==> config.mk <==
export PLATFORM = asap7
export DESIGN_NAME = ahb_apb_bridge_n
export DESIGN_NICKNAME = d
export VERILOG_FILES = /design/src/rtl/ahb_apb_bridge_pkg.sv /design/src/rtl/ahb_apb_dec.sv /design/src/rtl/ahb_apb_bridge_n.sv
export SDC_FILE = /design/constraint.sdc
export NUM_CORES = 1
export LEC_CHECK = 0
export ABC_CLOCK_PERIOD_IN_PS = 370
export BUFFER_PORTS_ARGS = -buffer_cell BUFx4_ASAP7_75t_R
export CAP_MARGIN = 5
export CORE_MARGIN = 2
export CORE_UTILIZATION = 34
export CORNER = TC
export CTS_CLUSTER_SIZE = 30
export DETAILED_ROUTE_END_ITERATION = 16
export PLACE_DENSITY = 0.69
export SLEW_MARGIN = 20
export SYNTH_ARGS = -nofsm -noshare
export SYNTH_HDL_FRONTEND = slang
export SYNTH_HIERARCHICAL = 1
export SYNTH_MINIMUM_KEEP_SIZE = 0
export SYNTH_SLANG_ARGS = --single-unit
==> constraint.sdc <==
# times in ps, capacitances in fF
create_clock -name hclk -period 370 [get_ports hclk]
set_input_delay 74 -clock hclk [delete_from_list [all_inputs] [get_ports hclk]]
set_output_delay 74 -clock hclk [all_outputs]
set_load 2 [all_outputs]
==> src/rtl/ahb_apb_bridge_pkg.sv <==
// ahb_apb_bridge_pkg
// Shared definitions for the AHB-lite to APB bridge: htrans and hresp
// encodings, the OKAY/ERROR response constants, the bridge FSM state
// enum and a helper that classifies a transfer type as active.
`timescale 1ns/1ps
package ahb_apb_bridge_pkg;

  localparam logic [1:0] HTRANS_IDLE   = 2'b00;
  localparam logic [1:0] HTRANS_BUSY   = 2'b01;
  localparam logic [1:0] HTRANS_NONSEQ = 2'b10;
  localparam logic [1:0] HTRANS_SEQ    = 2'b11;

  localparam logic [1:0] HRESP_OKAY  = 2'b00;
  localparam logic [1:0] HRESP_ERROR = 2'b01;

  typedef enum logic [2:0] {
    ST_IDLE   = 3'd0,
    ST_SETUP  = 3'd1,
    ST_ACCESS = 3'd2,
    ST_ERR1   = 3'd3,
    ST_ERR2   = 3'd4
  } state_e;

  // NONSEQ and SEQ carry a real transfer; IDLE and BUSY do not.
  function automatic logic is_active_trans(input logic [1:0] trans);
    logic active;
    case (trans)
      HTRANS_NONSEQ, HTRANS_SEQ: active = 1'b1;
      HTRANS_IDLE, HTRANS_BUSY:  active = 1'b0;
      default:                   active = 1'b0;
    endcase
    return active;
  endfunction

endpackage

==> src/rtl/ahb_apb_dec.sv <==
// ahb_apb_dec
// Combinational address decoder. Slave i owns the window
// [BASE_ADDR + i*2^WIN_LOG2, BASE_ADDR + (i+1)*2^WIN_LOG2 - 1].
// Addresses below BASE_ADDR never hit: the subtraction is not allowed
// to wrap into a valid window.
// Ports:
//   addr_i  in  32       address to decode
//   sel_o   out NUM_SLV  one-hot slave select (all zero on a miss)
//   hit_o   out 1        address falls inside one of the windows
`timescale 1ns/1ps
module ahb_apb_dec
  import ahb_apb_bridge_pkg::*;
#(
  parameter int          NUM_SLV   = 8,
  parameter logic [31:0] BASE_ADDR = 32'h00A0_0000,
  parameter int          WIN_LOG2  = 16
) (
  input  logic [31:0]        addr_i,
  output logic [NUM_SLV-1:0] sel_o,
  output logic               hit_o
);

  logic [31:0] off_s;
  logic [31:0] idx_s;

  assign off_s = addr_i - BASE_ADDR;
  assign idx_s = off_s >> WIN_LOG2;
  assign hit_o = (addr_i >= BASE_ADDR) && (idx_s < 32'(NUM_SLV));

  // Expand the window index into a one-hot select, gated by the hit flag.
  always_comb begin
    sel_o = '0;
    for (int i = 0; i < NUM_SLV; i++) begin
      sel_o[i] = hit_o && (idx_s == 32'(i));
    end
  end

endmodule

==> src/rtl/ahb_apb_bridge_n.sv <==
// ahb_apb_bridge_n
// AHB-lite slave to APB master bridge serving NUM_SLV APB slaves on a
// single clock. Each AHB transfer becomes one APB SETUP + ACCESS pair;
// unmapped addresses and APB slave errors produce the two-cycle AHB
// ERROR response.
// Optional feature: define AHB_APB_BRIDGE_N_TIMEOUT_EN to abort an APB
// access after TIMEOUT pready-low ACCESS cycles (ERROR response).
// Without it ACCESS waits indefinitely and no counter exists.
// Ports:
//   hclk, hreset            clock, async active-high reset
//   hsel, hready_in, hwrite AHB select, bus ready, direction
//   haddr, hwdata, htrans   AHB address, write data, transfer type
//   hrdata, hready, hresp   AHB read data and response
//   paddr, pwdata           APB address and write data
//   pwrite, penable         APB direction and enable strobe
//   psel                    APB one-hot slave select (NUM_SLV)
//   pready, pslverr         APB per-slave ready / error (NUM_SLV)
//   prdata                  APB read data, slave i at [32i+31:32i]
`timescale 1ns/1ps
module ahb_apb_bridge_n
  import ahb_apb_bridge_pkg::*;
#(
  parameter int          NUM_SLV   = 8,
  parameter logic [31:0] BASE_ADDR = 32'h00A0_0000,
  parameter int          WIN_LOG2  = 16,
  parameter int          TIMEOUT   = 255
) (
  input  logic                   hclk,
  input  logic                   hreset,
  input  logic                   hsel,
  input  logic                   hready_in,
  input  logic                   hwrite,
  input  logic [31:0]            haddr,
  input  logic [31:0]            hwdata,
  input  logic [1:0]             htrans,
  output logic [31:0]            hrdata,
  output logic                   hready,
  output logic [1:0]             hresp,
  output logic [31:0]            paddr,
  output logic [31:0]            pwdata,
  output logic                   pwrite,
  output logic                   penable,
  output logic [NUM_SLV-1:0]     psel,
  input  logic [NUM_SLV-1:0]     pready,
  input  logic [NUM_SLV-1:0]     pslverr,
  input  logic [32*NUM_SLV-1:0]  prdata
);

  state_e               state_q, state_d;
  logic [31:0]          paddr_q;
  logic [31:0]          pwdata_q;
  logic                 pwrite_q;
  logic [NUM_SLV-1:0]   sel_q;

  logic                 valid_s;
  logic                 accept_s;
  logic                 dec_hit_s;
  logic [NUM_SLV-1:0]   dec_sel_s;
  logic                 slv_ready_s;
  logic                 slv_err_s;
  logic [31:0]          slv_rdata_s;
  logic                 tmo_hit_s;

  ahb_apb_dec #(
    .NUM_SLV   (NUM_SLV),
    .BASE_ADDR (BASE_ADDR),
    .WIN_LOG2  (WIN_LOG2)
  ) u_dec (
    .addr_i (haddr),
    .sel_o  (dec_sel_s),
    .hit_o  (dec_hit_s)
  );

  assign valid_s = hsel & hready_in & is_active_trans(htrans);
  // A new transfer is taken only in cycles where this bridge itself
  // signals hready=1 (IDLE, good ACCESS completion, ERR2).
  assign accept_s = valid_s & hready;

  assign slv_ready_s = |(pready & sel_q);
  assign slv_err_s   = |(pslverr & sel_q);

  assign paddr  = paddr_q;
  assign pwrite = pwrite_q;
  // hwdata arrives in the SETUP cycle (AHB data phase); it is shown
  // directly then and held from the register during ACCESS.
  assign pwdata = (state_q == ST_SETUP) ? hwdata : pwdata_q;

  // Read data mux for the selected slave (one-hot AND-OR).
  always_comb begin
    slv_rdata_s = 32'h0000_0000;
    for (int i = 0; i < NUM_SLV; i++) begin
      slv_rdata_s = slv_rdata_s | (prdata[i*32 +: 32] & {32{sel_q[i]}});
    end
  end

`ifdef AHB_APB_BRIDGE_N_TIMEOUT_EN
  localparam int TMO_W = (TIMEOUT > 1) ? $clog2(TIMEOUT + 1) : 1;
  logic [TMO_W-1:0] tmo_cnt_q, tmo_cnt_d;

  // Count pready-low ACCESS cycles; flag the TIMEOUT-th one.
  always_comb begin
    tmo_cnt_d = '0;
    tmo_hit_s = 1'b0;
    if ((state_q == ST_ACCESS) && !slv_ready_s) begin
      if (tmo_cnt_q == TMO_W'(TIMEOUT - 1)) begin
        tmo_hit_s = 1'b1;
        tmo_cnt_d = '0;
      end else begin
        tmo_cnt_d = tmo_cnt_q + TMO_W'(1);
      end
    end else begin
      tmo_cnt_d = '0;
    end
  end

  // Timeout counter register.
  always_ff @(posedge hclk or posedge hreset) begin
    if (hreset) begin
      tmo_cnt_q <= '0;
    end else begin
      tmo_cnt_q <= tmo_cnt_d;
    end
  end
`else
  logic [31:0] tmo_unused_s;
  assign tmo_unused_s = 32'(TIMEOUT);
  assign tmo_hit_s    = 1'b0;
`endif

  // FSM state register.
  always_ff @(posedge hclk or posedge hreset) begin
    if (hreset) begin
      state_q <= ST_IDLE;
    end else begin
      state_q <= state_d;
    end
  end

  // FSM next-state logic.
  always_comb begin
    state_d = state_q;
    case (state_q)
      ST_IDLE, ST_ERR2: begin
        if (accept_s) begin
          state_d = dec_hit_s ? ST_SETUP : ST_ERR1;
        end else begin
          state_d = ST_IDLE;
        end
      end
      ST_SETUP: state_d = ST_ACCESS;
      ST_ACCESS: begin
        if (slv_ready_s) begin
          if (slv_err_s) begin
            state_d = ST_ERR2;
          end else if (accept_s) begin
            state_d = dec_hit_s ? ST_SETUP : ST_ERR1;
          end else begin
            state_d = ST_IDLE;
          end
        end else if (tmo_hit_s) begin
          state_d = ST_ERR1;
        end else begin
          state_d = ST_ACCESS;
        end
      end
      ST_ERR1: state_d = ST_ERR2;
      default: state_d = ST_IDLE;
    endcase
  end

  // FSM outputs: AHB response and APB select/enable.
  always_comb begin
    hready  = 1'b1;
    hresp   = HRESP_OKAY;
    hrdata  = 32'h0000_0000;
    psel    = '0;
    penable = 1'b0;
    case (state_q)
      ST_IDLE: begin
        hready = 1'b1;
      end
      ST_SETUP: begin
        hready = 1'b0;
        psel   = sel_q;
      end
      ST_ACCESS: begin
        psel    = sel_q;
        penable = 1'b1;
        if (slv_ready_s) begin
          if (slv_err_s) begin
            hready = 1'b0;
            hresp  = HRESP_ERROR;
          end else begin
            hready = 1'b1;
            hrdata = pwrite_q ? 32'h0000_0000 : slv_rdata_s;
          end
        end else begin
          hready = 1'b0;
        end
      end
      ST_ERR1: begin
        hready = 1'b0;
        hresp  = HRESP_ERROR;
      end
      ST_ERR2: begin
        hready = 1'b1;
        hresp  = HRESP_ERROR;
      end
      default: begin
        hready = 1'b1;
      end
    endcase
  end

  // Address-phase capture and write-data hold for the APB side.
  always_ff @(posedge hclk or posedge hreset) begin
    if (hreset) begin
      paddr_q  <= 32'h0000_0000;
      pwrite_q <= 1'b0;
      sel_q    <= '0;
      pwdata_q <= 32'h0000_0000;
    end else begin
      // Unmapped transfers leave the APB bus untouched.
      if (accept_s && dec_hit_s) begin
        paddr_q  <= haddr;
        pwrite_q <= hwrite;
        sel_q    <= dec_sel_s;
      end
      if (state_q == ST_SETUP) begin
        pwdata_q <= hwdata;
      end
    end
  end

endmodule

### Word-level counts from Yosys, hierarchy flattened

Cells that the tools add are included.

* output and inout bits: 109
* register bits after elaboration: 76
* bits of input ports: 343
* logic and storage cells: 82

* add/sub/neg operators: 1
* equality and inequality tests: 14
* muxes and demuxes: 19
* bitwise gates (word level): 20
* reduce and logical (&&, ||, !) cells: 21
* magnitude comparators: 2

Operators with widths (number)
* $and A32 B32 Y32: 8
* $or A32 B32 Y32: 7
* $mux W32: 5
* $eq A16 B3 Y1 const B: 4
* $eq A16 B2 Y1 const B: 2
* $ge A32 B24 Y1 const B: 1
* $logic_not A32 Y1: 1
* $sub A32 B24 Y32 const B: 1
* $and A8 B8 Y8: 2
* $eq A16 B1 Y1 const B: 1
* $lt A16 B4 Y1 const B: 1
* $reduce_or A8 Y1: 2
* $pmux W3 S4: 1
* $reduce_or A2 Y1: 6
* $logic_and A1 B1 Y1: 10
* $mux W8: 1
* $eq A3 B2 Y1 const B: 2
* $mux W3: 2
* $pmux W1 S2: 3
* $mux W1: 5
* $eq A2 B2 Y1 const B: 2
* $mux W2: 2
* $and A1 B1 Y1: 3
* $eq A3 B1 Y1 const B: 1
* 4 further kinds: 4

### Longest topological paths before layout

Gate-level depths: netlist of run 1.

* depth in word-level cells: 12
* gate-level depth with buffers: 7
* gate-level depth less buffers: 6

### Cells and area by module

Netlist of run 1, hierarchy kept.

Modules (own cells, without submodules)
* ahb_apb_bridge_n: area an instance 73.644 um2, cells an instance 520, instances 1
* ahb_apb_dec: area an instance 1.925 um2, cells an instance 21, instances 1

### Worst setup path before layout of run 1

Ideal clock, no wire load.

* path type: reg-to-output
* from: register sel_q[6]
* to: output port hrdata[10]
* buffers on the path: 1
* data required time: 296.0 ps
* data arrival time: 259.4 ps
* setup slack: 36.6 ps
* cell stages (with the launch flop): 8
* cells stage by stage: DFFASRHQNx1 > INVx3 > AO22x1 > OR4x1 > AND3x1 > AND2x2 > BUFx2 > OA21x2

* word-level cells in the longest chain between the ends: 7

RTL lines
* from (decl): RTL line ahb_apb_bridge_n.sv:53 `logic [NUM_SLV-1:0] sel_q;`
* from (signal assigned): RTL line ahb_apb_bridge_n.sv:227 `sel_q <= dec_sel_s;`
* $and A32 B32 Y32: RTL line ahb_apb_bridge_n.sv:92 `slv_rdata_s = slv_rdata_s | (prdata[i*32 +: 32] & {32{sel_q[i]}});`
* $or A32 B32 Y32 (2 in series): RTL line ahb_apb_bridge_n.sv:92
* $mux W32: RTL line ahb_apb_bridge_n.sv:195 `hrdata = pwrite_q ? 32'h0000_0000 : slv_rdata_s;`
* $mux W32: RTL line ahb_apb_bridge_n.sv:190 `if (slv_err_s) begin`
* $mux W32 *: RTL line ahb_apb_bridge_n.sv:189 `if (slv_ready_s) begin`
* $mux W32 *: RTL line ahb_apb_bridge_n.sv:178 `case (state_q)`
* to (decl): RTL line ahb_apb_bridge_n.sv:36 `output logic [31:0] hrdata,`

Mark *: on every way between the ends. The rest lies on a longest branch, timed or not.

### Worst setup path in the final report of run 1

* from: register sel_q[6]
* to: output port hrdata[26]

The elaborated chain is that of the path after synthesis.

==> results of run 1 <==
-- state kept, by name (all words and copies together), names as in the netlist --
| name | flops |
|---|---|
| sel_q | 8 |
| pwrite | 1 |
| paddr | 32 |
| pwdata_q | 32 |
| state_q | 3 |
-- routing by layer --
metal	share of wire, %	vias up
M2	27	4331
M3	39	861
M5	13	2
M6	0	0
M7	0	-
M1	-	3031
M4	21	272
-- power by group --
group          total, mW  switching (mW)  leakage, nW  internal (mW)
Sequential         0.130               0         10.7          0.130
Combinational      0.111          0.0272          132         0.0837
Clock              0.148          0.0942         1.82         0.0536
Total              0.389           0.121          144          0.267
-- cells by family after synthesis --
kind of cell,share of synthesized area (%)
AOI/OAI and AO/OA,44.2
buffers and inverters,8.47
other,0.116
and+or+nand+nor,9.11
DFF,38.1
-- worst min path at each step --
stage	endpoint	cells past startpoint
2_1_floorplan	pwdata_q[24]	2
4_1_cts	pwdata_q[22]	2
6_report	paddr[13]	2
3_3_place_gp	pwdata_q[4]	2
5_1_grt	pwdata_q[22]	2
3_5_place_dp	pwdata_q[27]	2
-- stage by stage --
stage	setup TNS [ps]	util (%)	cells	worst slack, ps	power (mW)
final	-1357	60.8	1182	-39.7	0.389
after global routing	-2160	60.8	1182	-50.5	0.402
after CTS	-1599	60.6	1179	-44.9	0.392
after detailed placement	0	58.5	1151	1.06	0.245
after global placement	0	58.5	1151	1.07	0.245
after floorplan	0	-	616	36.6	0.146
-- final cells by class --
class | count | area (µm²) | share of cell area (%)
Timing Repair Buffer | 489 | 51.7 | 39.3
Multi-Input combinational cell | 361 | 40.5 | 30.8
Sequential cell | 76 | 28.8 | 21.9
Tie cell | 77 | 3.37 | 2.56
Tap cell | 108 | 3.15 | 2.39
Inverter | 55 | 2.58 | 1.96
Clock buffer | 9 | 0.919 | 0.698
Clock inverter | 7 | 0.627 | 0.476
-- cell usage after synthesis (all sizes together) --
| cell type | n |
|---|---|
| OR2 | 1 |
| AO221 | 64 |
| OR4 | 3 |
| INV | 55 |
| AND2 | 5 |
| AO22 | 68 |
| NOR2 | 46 |
| AO21 | 75 |
| AND5 | 6 |
| TIEHI | 1 |
| AOI22 | 4 |
| OR3 | 1 |
| AO31 | 1 |
| AND4 | 5 |
| AOI221 | 1 |
| NAND2 | 2 |
| TIELO | 1 |
| OA21 | 74 |
| BUF | 47 |
| DFFASRHQN | 76 |
| AND3 | 5 |
-- timing repair --
action                     4_1_cts  5_1_grt
resized for setup               87        5
setup endpoints to repair       74       74
hold buffers                     0        0
pin swaps                        2        2
setup buffers                    8        3
cloned                           4        0
-- worst max-delay path, stage by stage (launching register included) --
cell and delay, ps:
DFFASRHQNx1_ASAP7_75t_R 70, INVx3_ASAP7_75t_R 14, AO22x2_ASAP7_75t_R 28, OR4x1_ASAP7_75t_R 43, AND3x1_ASAP7_75t_R 25, AND2x4_ASAP7_75t_R 27
BUFx6f_ASAP7_75t_R 23, OA21x2_ASAP7_75t_R 19, BUFx6f_ASAP7_75t_R 18
==> results by group, run 1 <==
Timing
  • Max Clk Rate: 2.44 GHz
  • Part of the cycle the worst path needs: 111%
  • Setup repair after global routing missed its margin: yes
  • Final Critical Period: 410 ps
  • Relative max-transition margin: 55.3%
  • Final WS setup: -39.7 ps
  • Skew final: 3.80 ps
  • Slew at the pin closest to its max-slew limit: 143 ps
  • Worst hold margin: 36.5 ps
  • Max-slew violation total from the final report: 0
  • Final setup violation count: 66
  • Total count of hold-check failures in the final report: 0

Global route
  • M3 usage: 20.8%
  • M4 layer usage reported by global route: 11.2%
  • Global-route wire length before repair: 5.30 mm
  • Largest net degree at the start of global routing: 77
  • Vias in the first global route: 7,729
  • Overall overflow remaining after global route: 0
  • Global-route M2 utilization: 20.6%
  • Most Crowded Layer GR: M3
  • Overall fraction of global-route tracks in use: 12.3%

Placed design
  • Routability congestion estimate: 0.583
  • HPWL after detailed placement: 3.15 mm
  • Cell area reported after detailed placement: 127 µm²
  • Buffers on Ports: 449

Worst setup path
  • Crit path to: hrdata[26]
  • Setup slack on the worst flop-to-flop path: 26 ps
  • R2R Path End: paddr[8]
  • FF-to-FF path depth: 10
  • Startpoint of the worst register-to-register path: sel_q[6]
  • Element type at the critical path start: register
  • CP arrival: 336 ps
  • Kind of critical path: register to primary output
  • Maximum fanout count along the critical path: 6
  • Worst path required time: 296 ps
  • Start point of the critical path: sel_q[6]
  • Worst setup EP type: primary output

Logic synthesis
  • Register area share after synthesis: 38.1%
  • Count of synthesis-stage warnings from yosys: 33
  • Number of synthesized register bits: 76
  • Number of distinct library cells after synthesis: 27
  • Area share of the leading cell type in the synthesized netlist: 38.1%
  • Count of mapped cells out of synthesis: 541
  • Average cell area after synthesis: 0.140 µm²
  • Netlist area before placement: 75.6 µm²
  • Top cells by area, synth: DFFASRHQNx1_ASAP7_75t_R 38%, AO221x1_ASAP7_75t_R 12%, AO22x1_ASAP7_75t_R 12%
  • Dominant cell type by area after synthesis: DFFASRHQNx1_ASAP7_75t_R

Pwr
  • Worst-case vdd ir drop: 0.00153 V
  • Power density normalized to cell area: 2950 nW/µm²
  • Static leakage: 144 nW

Floorplan
  • Number of rows in the core area: 54
  • Starting utilization of the core area: 34.9%
  • Core Footprint: 217 µm²
  • IO Pins: 452
  • DIE HEIGHT: 18.9 µm
  • Die Wd: 18.9 µm
  • DIE AREA: 358 µm²

Detailed routing
  • Sum of M3 wire segment lengths after detailed routing: 1.49 mm
  • Antenna Nets Post-Route: 0
  • Via total after detailed routing: 8,497
  • Number of vias per cell after detailed routing: 7.19
  • Detailed-routed wire length on M4: 795 µm
  • Final routed wirelength across all metal layers: 3.81 mm
  • Post-detailed-route DRC marker count: 0
  • Routed length per placed instance: 3.23 µm
  • Iteration-0 DRC Markers: 267
  • Sum of routed wire segments on M2: 1.04 mm
  • 1st-pass router iterations: 4

Clock network
  • Number of CTS-inserted buffers: 9
  • Register clock-pin slew on the reported worst setup and hold paths: 26 ps
  • TritonCTS clock tree: done
  • Number of clock sinks: 76
  • Clk buf depth: 2
  • H-tree Lvls: 3
  • Cell at the root of the clock tree: BUFx4_ASAP7_75t_R
  • Clock latency on the worst-skew pair: 63 ps

Run
  • Number of maximum-capacitance constraint violations: 0

Finish
  • # diodes: 0
  • Total non-filler cell area in the finished layout: 132 µm²
  • Final layout net count: 1,412
  • Ratio of cells with drive above 1 in the final layout: 56.1%
  • Highest-count cells in the layout ignoring fill and taps: 424 x BUFx4_ASAP7_75t_R, 76 x DFFASRHQNx1_ASAP7_75t_R, 76 x TIEHIx1_ASAP7_75t_R
  • Area growth from synthesis to final layout: 74.2%
  • Most frequent standard cell in the layout excluding fill and tap cells: BUFx4_ASAP7_75t_R
  • Number of filler instances in the final layout: 1,168

Worst hold path
  • Origin of the worst min-delay path: haddr[13]
  • HP Class: input port to register

Status
  • Violations in the final reports: setup timing
  • Status: complete, but fails checks
Power figures use the tool's default switching activity.
==> run 2, diff against run 1 <==
--- a/config.mk
+++ b/config.mk
@@ -13,7 +13,7 @@
 export CORNER = TC
 export CTS_CLUSTER_SIZE = 30
 export DETAILED_ROUTE_END_ITERATION = 16
-export PLACE_DENSITY = 0.69
+export PLACE_DENSITY = 0.78
 export SLEW_MARGIN = 20
 export SYNTH_ARGS = -nofsm -noshare
 export SYNTH_HDL_FRONTEND = slang
==> run 2 against run 1 <==
The run still ends with setup timing unresolved; critical path depth did not move; sequential power barely moved; critical path type unchanged; wire length up 0.29%; via count grew 1.5%; critical endpoint is now hrdata[21]; clock skew is 0.051 ps higher.
==> results by group, run 2 (same netlist as run 1, synthesis figures left out) <==
Timing
  • Final setup violation count: 68
  • Setup repair after global routing missed its margin: yes
  • Max Clk Rate: 2.41 GHz
  • Relative max-transition margin: 57.3%
  • Final Critical Period: 414 ps
  • Worst hold margin: 35.8 ps
  • Part of the cycle the worst path needs: 112%
  • Final WS setup: -44.4 ps
  • Slew at the pin closest to its max-slew limit: 137 ps
  • Skew final: 3.85 ps
  • Max-slew violation total from the final report: 0
  • Total count of hold-check failures in the final report: 0

Clock network
  • Cell at the root of the clock tree: BUFx4_ASAP7_75t_R
  • Clock latency on the worst-skew pair: 64 ps
  • Number of CTS-inserted buffers: 9
  • Register clock-pin slew on the reported worst setup and hold paths: 26 ps
  • Number of clock sinks: 76
  • H-tree Lvls: 3
  • Clk buf depth: 2
  • TritonCTS clock tree: done
  • CTS hold repair buffers: 0

Worst setup path
  • CP arrival: 340 ps
  • Worst path max stage delay: 70 ps
  • Element type at the critical path start: register
  • Worst path required time: 296 ps
  • Slowest cell on the critical path: DFFASRHQNx1_ASAP7_75t_R
  • Total buffers and inverters traversed by the critical path: 3
  • Most used cell along the critical path: BUFx6f_ASAP7_75t_R
  • Kind of critical path: register to primary output
  • Worst setup EP type: primary output
  • Ordered list of cells on the worst path: INVx2, AO22x1, OR4x1, AND3x1, AND2x4, BUFx6f, OA21x2, BUFx6f
  • Top Family by Delay on Critical Path: simple AND/OR/NAND/NOR gates
  • Maximum fanout count along the critical path: 6

Finish
  • Highest-count cells in the layout ignoring fill and taps: 384 x BUFx4_ASAP7_75t_R, 76 x DFFASRHQNx1_ASAP7_75t_R, 76 x TIEHIx1_ASAP7_75t_R
  • Final non-filler cell total: 1,204
  • Ratio of cells with drive above 1 in the final layout: 57.7%
  • Number of filler instances in the final layout: 1,089
  • Area growth from synthesis to final layout: 80.9%
  • Final layout net count: 1,434
  • # diodes: 0
  • Most frequent standard cell in the layout excluding fill and tap cells: BUFx4_ASAP7_75t_R

Global route
  • Overall overflow remaining after global route: 0
  • Overall fraction of global-route tracks in use: 12.1%
  • Global-route wire length before repair: 5.20 mm
  • Largest net degree at the start of global routing: 49
  • Vias in the first global route: 7,645

Pwr
  • Power density normalized to cell area: 2920 nW/µm²
  • Static leakage: 157 nW
  • Worst-case vdd ir drop: 0.00154 V

Detailed routing
  • Number of vias per cell after detailed routing: 7.16
  • Final routed wirelength across all metal layers: 3.83 mm
  • Routed length per placed instance: 3.18 µm
  • Iteration-0 DRC Markers: 240
  • 1st-pass router iterations: 4
  • Via total after detailed routing: 8,622
  • Post-detailed-route DRC marker count: 0
  • Antenna Nets Post-Route: 0

Floorplan
  • IO Pins: 452
  • Number of rows in the core area: 54
  • Die Wd: 18.9 µm
  • Starting utilization of the core area: 34.9%
  • DIE AREA: 358 µm²
  • Core Footprint: 217 µm²
  • DIE HEIGHT: 18.9 µm

Status
  • Violations in the final reports: setup timing
  • Status: complete, but fails checks

Placed design
  • HPWL after detailed placement: 3.06 mm
  • Placed instance count: 1,150
  • Routability congestion estimate: 0.597
  • Buffers on Ports: 449

Worst hold path
  • HP Class: input port to register

Run
  • Number of maximum-capacitance constraint violations: 0
run 2: changes by cell type in the layout (fill, tap and decap cells not counted), moves of 2 or more:
cell | previous run | this run
BUFx12f_ASAP7_75t_R | 0 | 7
BUFx3_ASAP7_75t_R | 25 | 39
NOR2x1_ASAP7_75t_R | 43 | 35
BUFx6f_ASAP7_75t_R | 46 | 53
BUFx4f_ASAP7_75t_R | 2 | 36
NOR2x2_ASAP7_75t_R | 3 | 11
BUFx4_ASAP7_75t_R | 424 | 384
INVx4_ASAP7_75t_R | 3 | 1
run 2: worst paths after layout:
kind	start	end	slack, ps	cells after the start
max in group asynchronous	hreset	paddr[5]	213	3
min in group asynchronous	hreset	pwdata_q[31]	41	2
worst min register to register	pwdata_q[22]	pwdata_q[22]	74	2
worst max-delay path	sel_q[5]	hrdata[21]	-44	8
worst min-delay path	haddr[9]	paddr[9]	36	2
worst max register to register	sel_q[5]	paddr[1]	17	10
run 2: power breakdown:
part | internal [mW] | leakage (nW) | total (mW) | switching (mW)
Combinational | 0.0836 | 144 | 0.111 | 0.0272
Clock | 0.0639 | 2.04 | 0.158 | 0.0937
Sequential | 0.130 | 10.7 | 0.130 | 0
run 2: what timing repair did:
item,in CTS,in global routing
hold endpoints to repair,0,0
endpoints found under the setup margin,71,74
cloned,6,5
pin swaps,4,31
resized for setup,89,85
setup buffers,8,21
run 2: worst reg2reg max path, stage delays in order, from the launching register on:
cell,delay [ps]
DFFASRHQNx1_ASAP7_75t_R,70
INVx2_ASAP7_75t_R,18
AO22x1_ASAP7_75t_R,29
OR4x1_ASAP7_75t_R,42
BUFx3_ASAP7_75t_R,25
BUFx6f_ASAP7_75t_R,18
AO31x2_ASAP7_75t_R,22
BUFx3_ASAP7_75t_R,26
NAND2x2_ASAP7_75t_R,17
BUFx3_ASAP7_75t_R,34
OA21x2_ASAP7_75t_R,36
run 2: through the flow:
step	util [%]	setup slack [ps]	instance area, µm²	power (mW)	setup TNS (ps)
after floorplan	-	36.6	78.8	0.146	0
after detailed placement	58.4	-0.293	126	0.245	-0.466
after global routing	63.1	-54.5	137	0.413	-2313
after CTS	60.9	-46.6	132	0.400	-1417
final	63.1	-44.4	137	0.399	-1498
after global placement	58.4	1.24	126	0.244	0
run 2: metal layers:
metal	GRT usage, %	vias to the layer above	wire length (µm)
M2	21.5	4373	1070
M6	0	0	0
M1	-	3075	-
M4	11.1	260	813
M7	0	-	0
M5	8.84	0	469
M3	19.4	914	1470
run 2: area by class of cell:
cell class	instances	area (µm²)	area share [%]
inverters	55	2.58	1.89
tie cells	77	3.37	2.46
flip-flops and latches	76	28.8	21.1
clock buffers	10	1.12	0.821
repair buffers	511	55.8	40.8
clock inverters	6	0.758	0.555
well taps	108	3.15	2.30
multi-input cells	361	41.1	30.1
==> run 3, diff against run 2 <==
--- a/config.mk
+++ b/config.mk
@@ -14,6 +14,7 @@
 export CTS_CLUSTER_SIZE = 30
 export DETAILED_ROUTE_END_ITERATION = 16
 export PLACE_DENSITY = 0.78
+export RECOVER_POWER = 100
 export SLEW_MARGIN = 20
 export SYNTH_ARGS = -nofsm -noshare
 export SYNTH_HDL_FRONTEND = slang
==> run 3 against run 2 <==
Cell count stayed put; largest power group unchanged; largest cell class unchanged; critical path type unchanged; clock power about the same; the flow still finishes with violations (setup timing); worst hold slack got worse by 0.097 ps.
==> results by group, run 3 (same netlist as run 1, synthesis figures left out) <==
Status
  • Status: complete, but fails checks
  • Violations in the final reports: setup timing

Worst setup path
  • Most used cell along the critical path: BUFx6f_ASAP7_75t_R
  • Total buffers and inverters traversed by the critical path: 3
  • Worst setup EP type: primary output
  • Worst path required time: 296 ps
  • Setup slack on the worst flop-to-flop path: 0.9 ps
  • Maximum fanout count along the critical path: 6
  • FF-to-FF path depth: 10
  • Top Family by Delay on Critical Path: simple AND/OR/NAND/NOR gates
  • Total stage count of the critical path: 8
  • CP arrival: 341 ps
  • Crit path to: hrdata[21]
  • R2R Path End: paddr[10]
  • Slowest cell on the critical path: DFFASRHQNx1_ASAP7_75t_R
  • Element type at the critical path start: register
  • Startpoint of the worst register-to-register path: sel_q[5]
  • Ordered list of cells on the worst path: INVx2, AO22x1, OR4x1, AND3x1, AND2x4, BUFx6f, OA21x2, BUFx6f
  • Worst path max stage delay: 70 ps
  • Start point of the critical path: sel_q[5]
  • Kind of critical path: register to primary output

Detailed routing
  • Detailed-routed wire length on M4: 810 µm
  • Routed length per placed instance: 3.18 µm
  • Iteration-0 DRC Markers: 258
  • Post-detailed-route DRC marker count: 0
  • Number of vias per cell after detailed routing: 7.18
  • 1st-pass router iterations: 4
  • Via total after detailed routing: 8,640
  • Sum of routed wire segments on M2: 1.07 mm
  • Final routed wirelength across all metal layers: 3.83 mm
  • Antenna Nets Post-Route: 0
  • Sum of M3 wire segment lengths after detailed routing: 1.47 mm

Timing
  • Setup repair after global routing missed its margin: yes
  • Max-slew violation total from the final report: 0
  • Final Critical Period: 415 ps
  • Final setup violation count: 71
  • Total count of hold-check failures in the final report: 0
  • Final WS setup: -44.9 ps
  • Part of the cycle the worst path needs: 112%
  • Skew final: 3.94 ps
  • Relative max-transition margin: 20.4%
  • Max Clk Rate: 2.41 GHz
  • Sum of negative setup slack: -1812 ps
  • Slew at the pin closest to its max-slew limit: 255 ps
  • Worst hold margin: 35.7 ps

Worst hold path
  • HP Class: input port to register

Clock network
  • Clock latency on the worst-skew pair: 64 ps
  • Clk buf depth: 2
  • Number of clock sinks: 76
  • TritonCTS clock tree: done
  • CTS hold repair buffers: 0
  • Cell at the root of the clock tree: BUFx4_ASAP7_75t_R
  • Number of CTS-inserted buffers: 9
  • H-tree Lvls: 3
  • Register clock-pin slew on the reported worst setup and hold paths: 27 ps

Placed design
  • Routability congestion estimate: 0.597
  • Placed instance count: 1,150
  • Buffers on Ports: 449
  • Worst setup timing slack at the placement stage: -0.293 ps
  • HPWL after detailed placement: 3.06 mm

Floorplan
  • Die Wd: 18.9 µm
  • IO Pins: 452
  • DIE HEIGHT: 18.9 µm
  • Starting utilization of the core area: 34.9%
  • Number of rows in the core area: 54
  • DIE AREA: 358 µm²
  • Core Footprint: 217 µm²

Global route
  • Largest net degree at the start of global routing: 49
  • Overall overflow remaining after global route: 0
  • Overall fraction of global-route tracks in use: 12.1%
  • Global-route wire length before repair: 5.20 mm
  • Vias in the first global route: 7,645

Finish
  • Highest-count cells in the layout ignoring fill and taps: 384 x BUFx4_ASAP7_75t_R, 76 x DFFASRHQNx1_ASAP7_75t_R, 76 x TIEHIx1_ASAP7_75t_R
  • Most frequent standard cell in the layout excluding fill and tap cells: BUFx4_ASAP7_75t_R
  • Final non-filler cell total: 1,204
  • # diodes: 0
  • Area growth from synthesis to final layout: 79.4%
  • Ratio of cells with drive above 1 in the final layout: 57.6%
  • Final layout net count: 1,434

Pwr
  • Final total power: 0.399 mW
  • Power density normalized to cell area: 2940 nW/µm²
  • Static leakage: 153 nW
  • Worst-case vdd ir drop: 0.00155 V

Run
  • Number of maximum-capacitance constraint violations: 0
run 3: changes by cell type in the layout (fill, tap and decap cells not counted):
cell / previous run / this run
BUFx12f_ASAP7_75t_R: 7 / 5
BUFx3_ASAP7_75t_R: 39 / 25
BUFx6f_ASAP7_75t_R: 53 / 46
BUFx2_ASAP7_75t_R: 0 / 23
INVx1_ASAP7_75t_R: 46 / 47
INVx2_ASAP7_75t_R: 6 / 5
run 3: worst min path at each step:
stage,to,cells past startpoint,slack [ps],startpoint
after floorplan,pwdata_q[24],2,80,pwdata_q[24]
after CTS,paddr[9],2,34,haddr[9]
final,pwdata_q[15],2,36,hwdata[15]
after global routing,paddr[9],2,29,haddr[9]
after global placement,pwdata_q[7],2,74,pwdata_q[7]
after detailed placement,pwdata_q[28],2,74,pwdata_q[28]
run 3: repair_timing:
item	in CTS	in global routing
pin swaps	4	31
setup buffers	8	21
resized for setup	89	85
endpoints found under the setup margin	71	74
cloned	6	5
run 3: final cells by class:
type,count,area (µm²)
Fill cell,1099,80.9
Timing Repair Buffer,511,54.7
Multi-Input combinational cell,361,41.1
Sequential cell,76,28.8
Tie cell,77,3.37
Tap cell,108,3.15
Inverter,55,2.57
Clock buffer,10,1.12
Clock inverter,6,0.758
run 3: where the power goes:
part	leakage, nW	total [mW]	switching, mW	internal, mW
combinational	140	0.111	0.0271	0.0834
clock	2.04	0.158	0.0942	0.0639
sequential	10.7	0.130	0	0.130
run 3: per-layer routing:
| layer | vias to the layer above | part of all wire [%] | track usage [%] |
|---|---|---|---|
| M4 | 255 | 21 | 11.1 |
| M5 | 2 | 12 | 8.84 |
| M6 | 0 | 0 | 0 |
| M7 | - | 0 | 0 |
| M1 | 3075 | - | - |
| M3 | 908 | 39 | 19.4 |
| M2 | 4400 | 28 | 21.5 |
run 3: stage by stage:
| step | utilization, % | instance area, µm² |
|---|---|---|
| final | 62.6 | 136 |
| after floorplan | - | 78.8 |
| after global routing | 62.6 | 136 |
| after CTS | 60.9 | 132 |
| after detailed placement | 58.4 | 126 |
| after global placement | 58.4 | 126 |
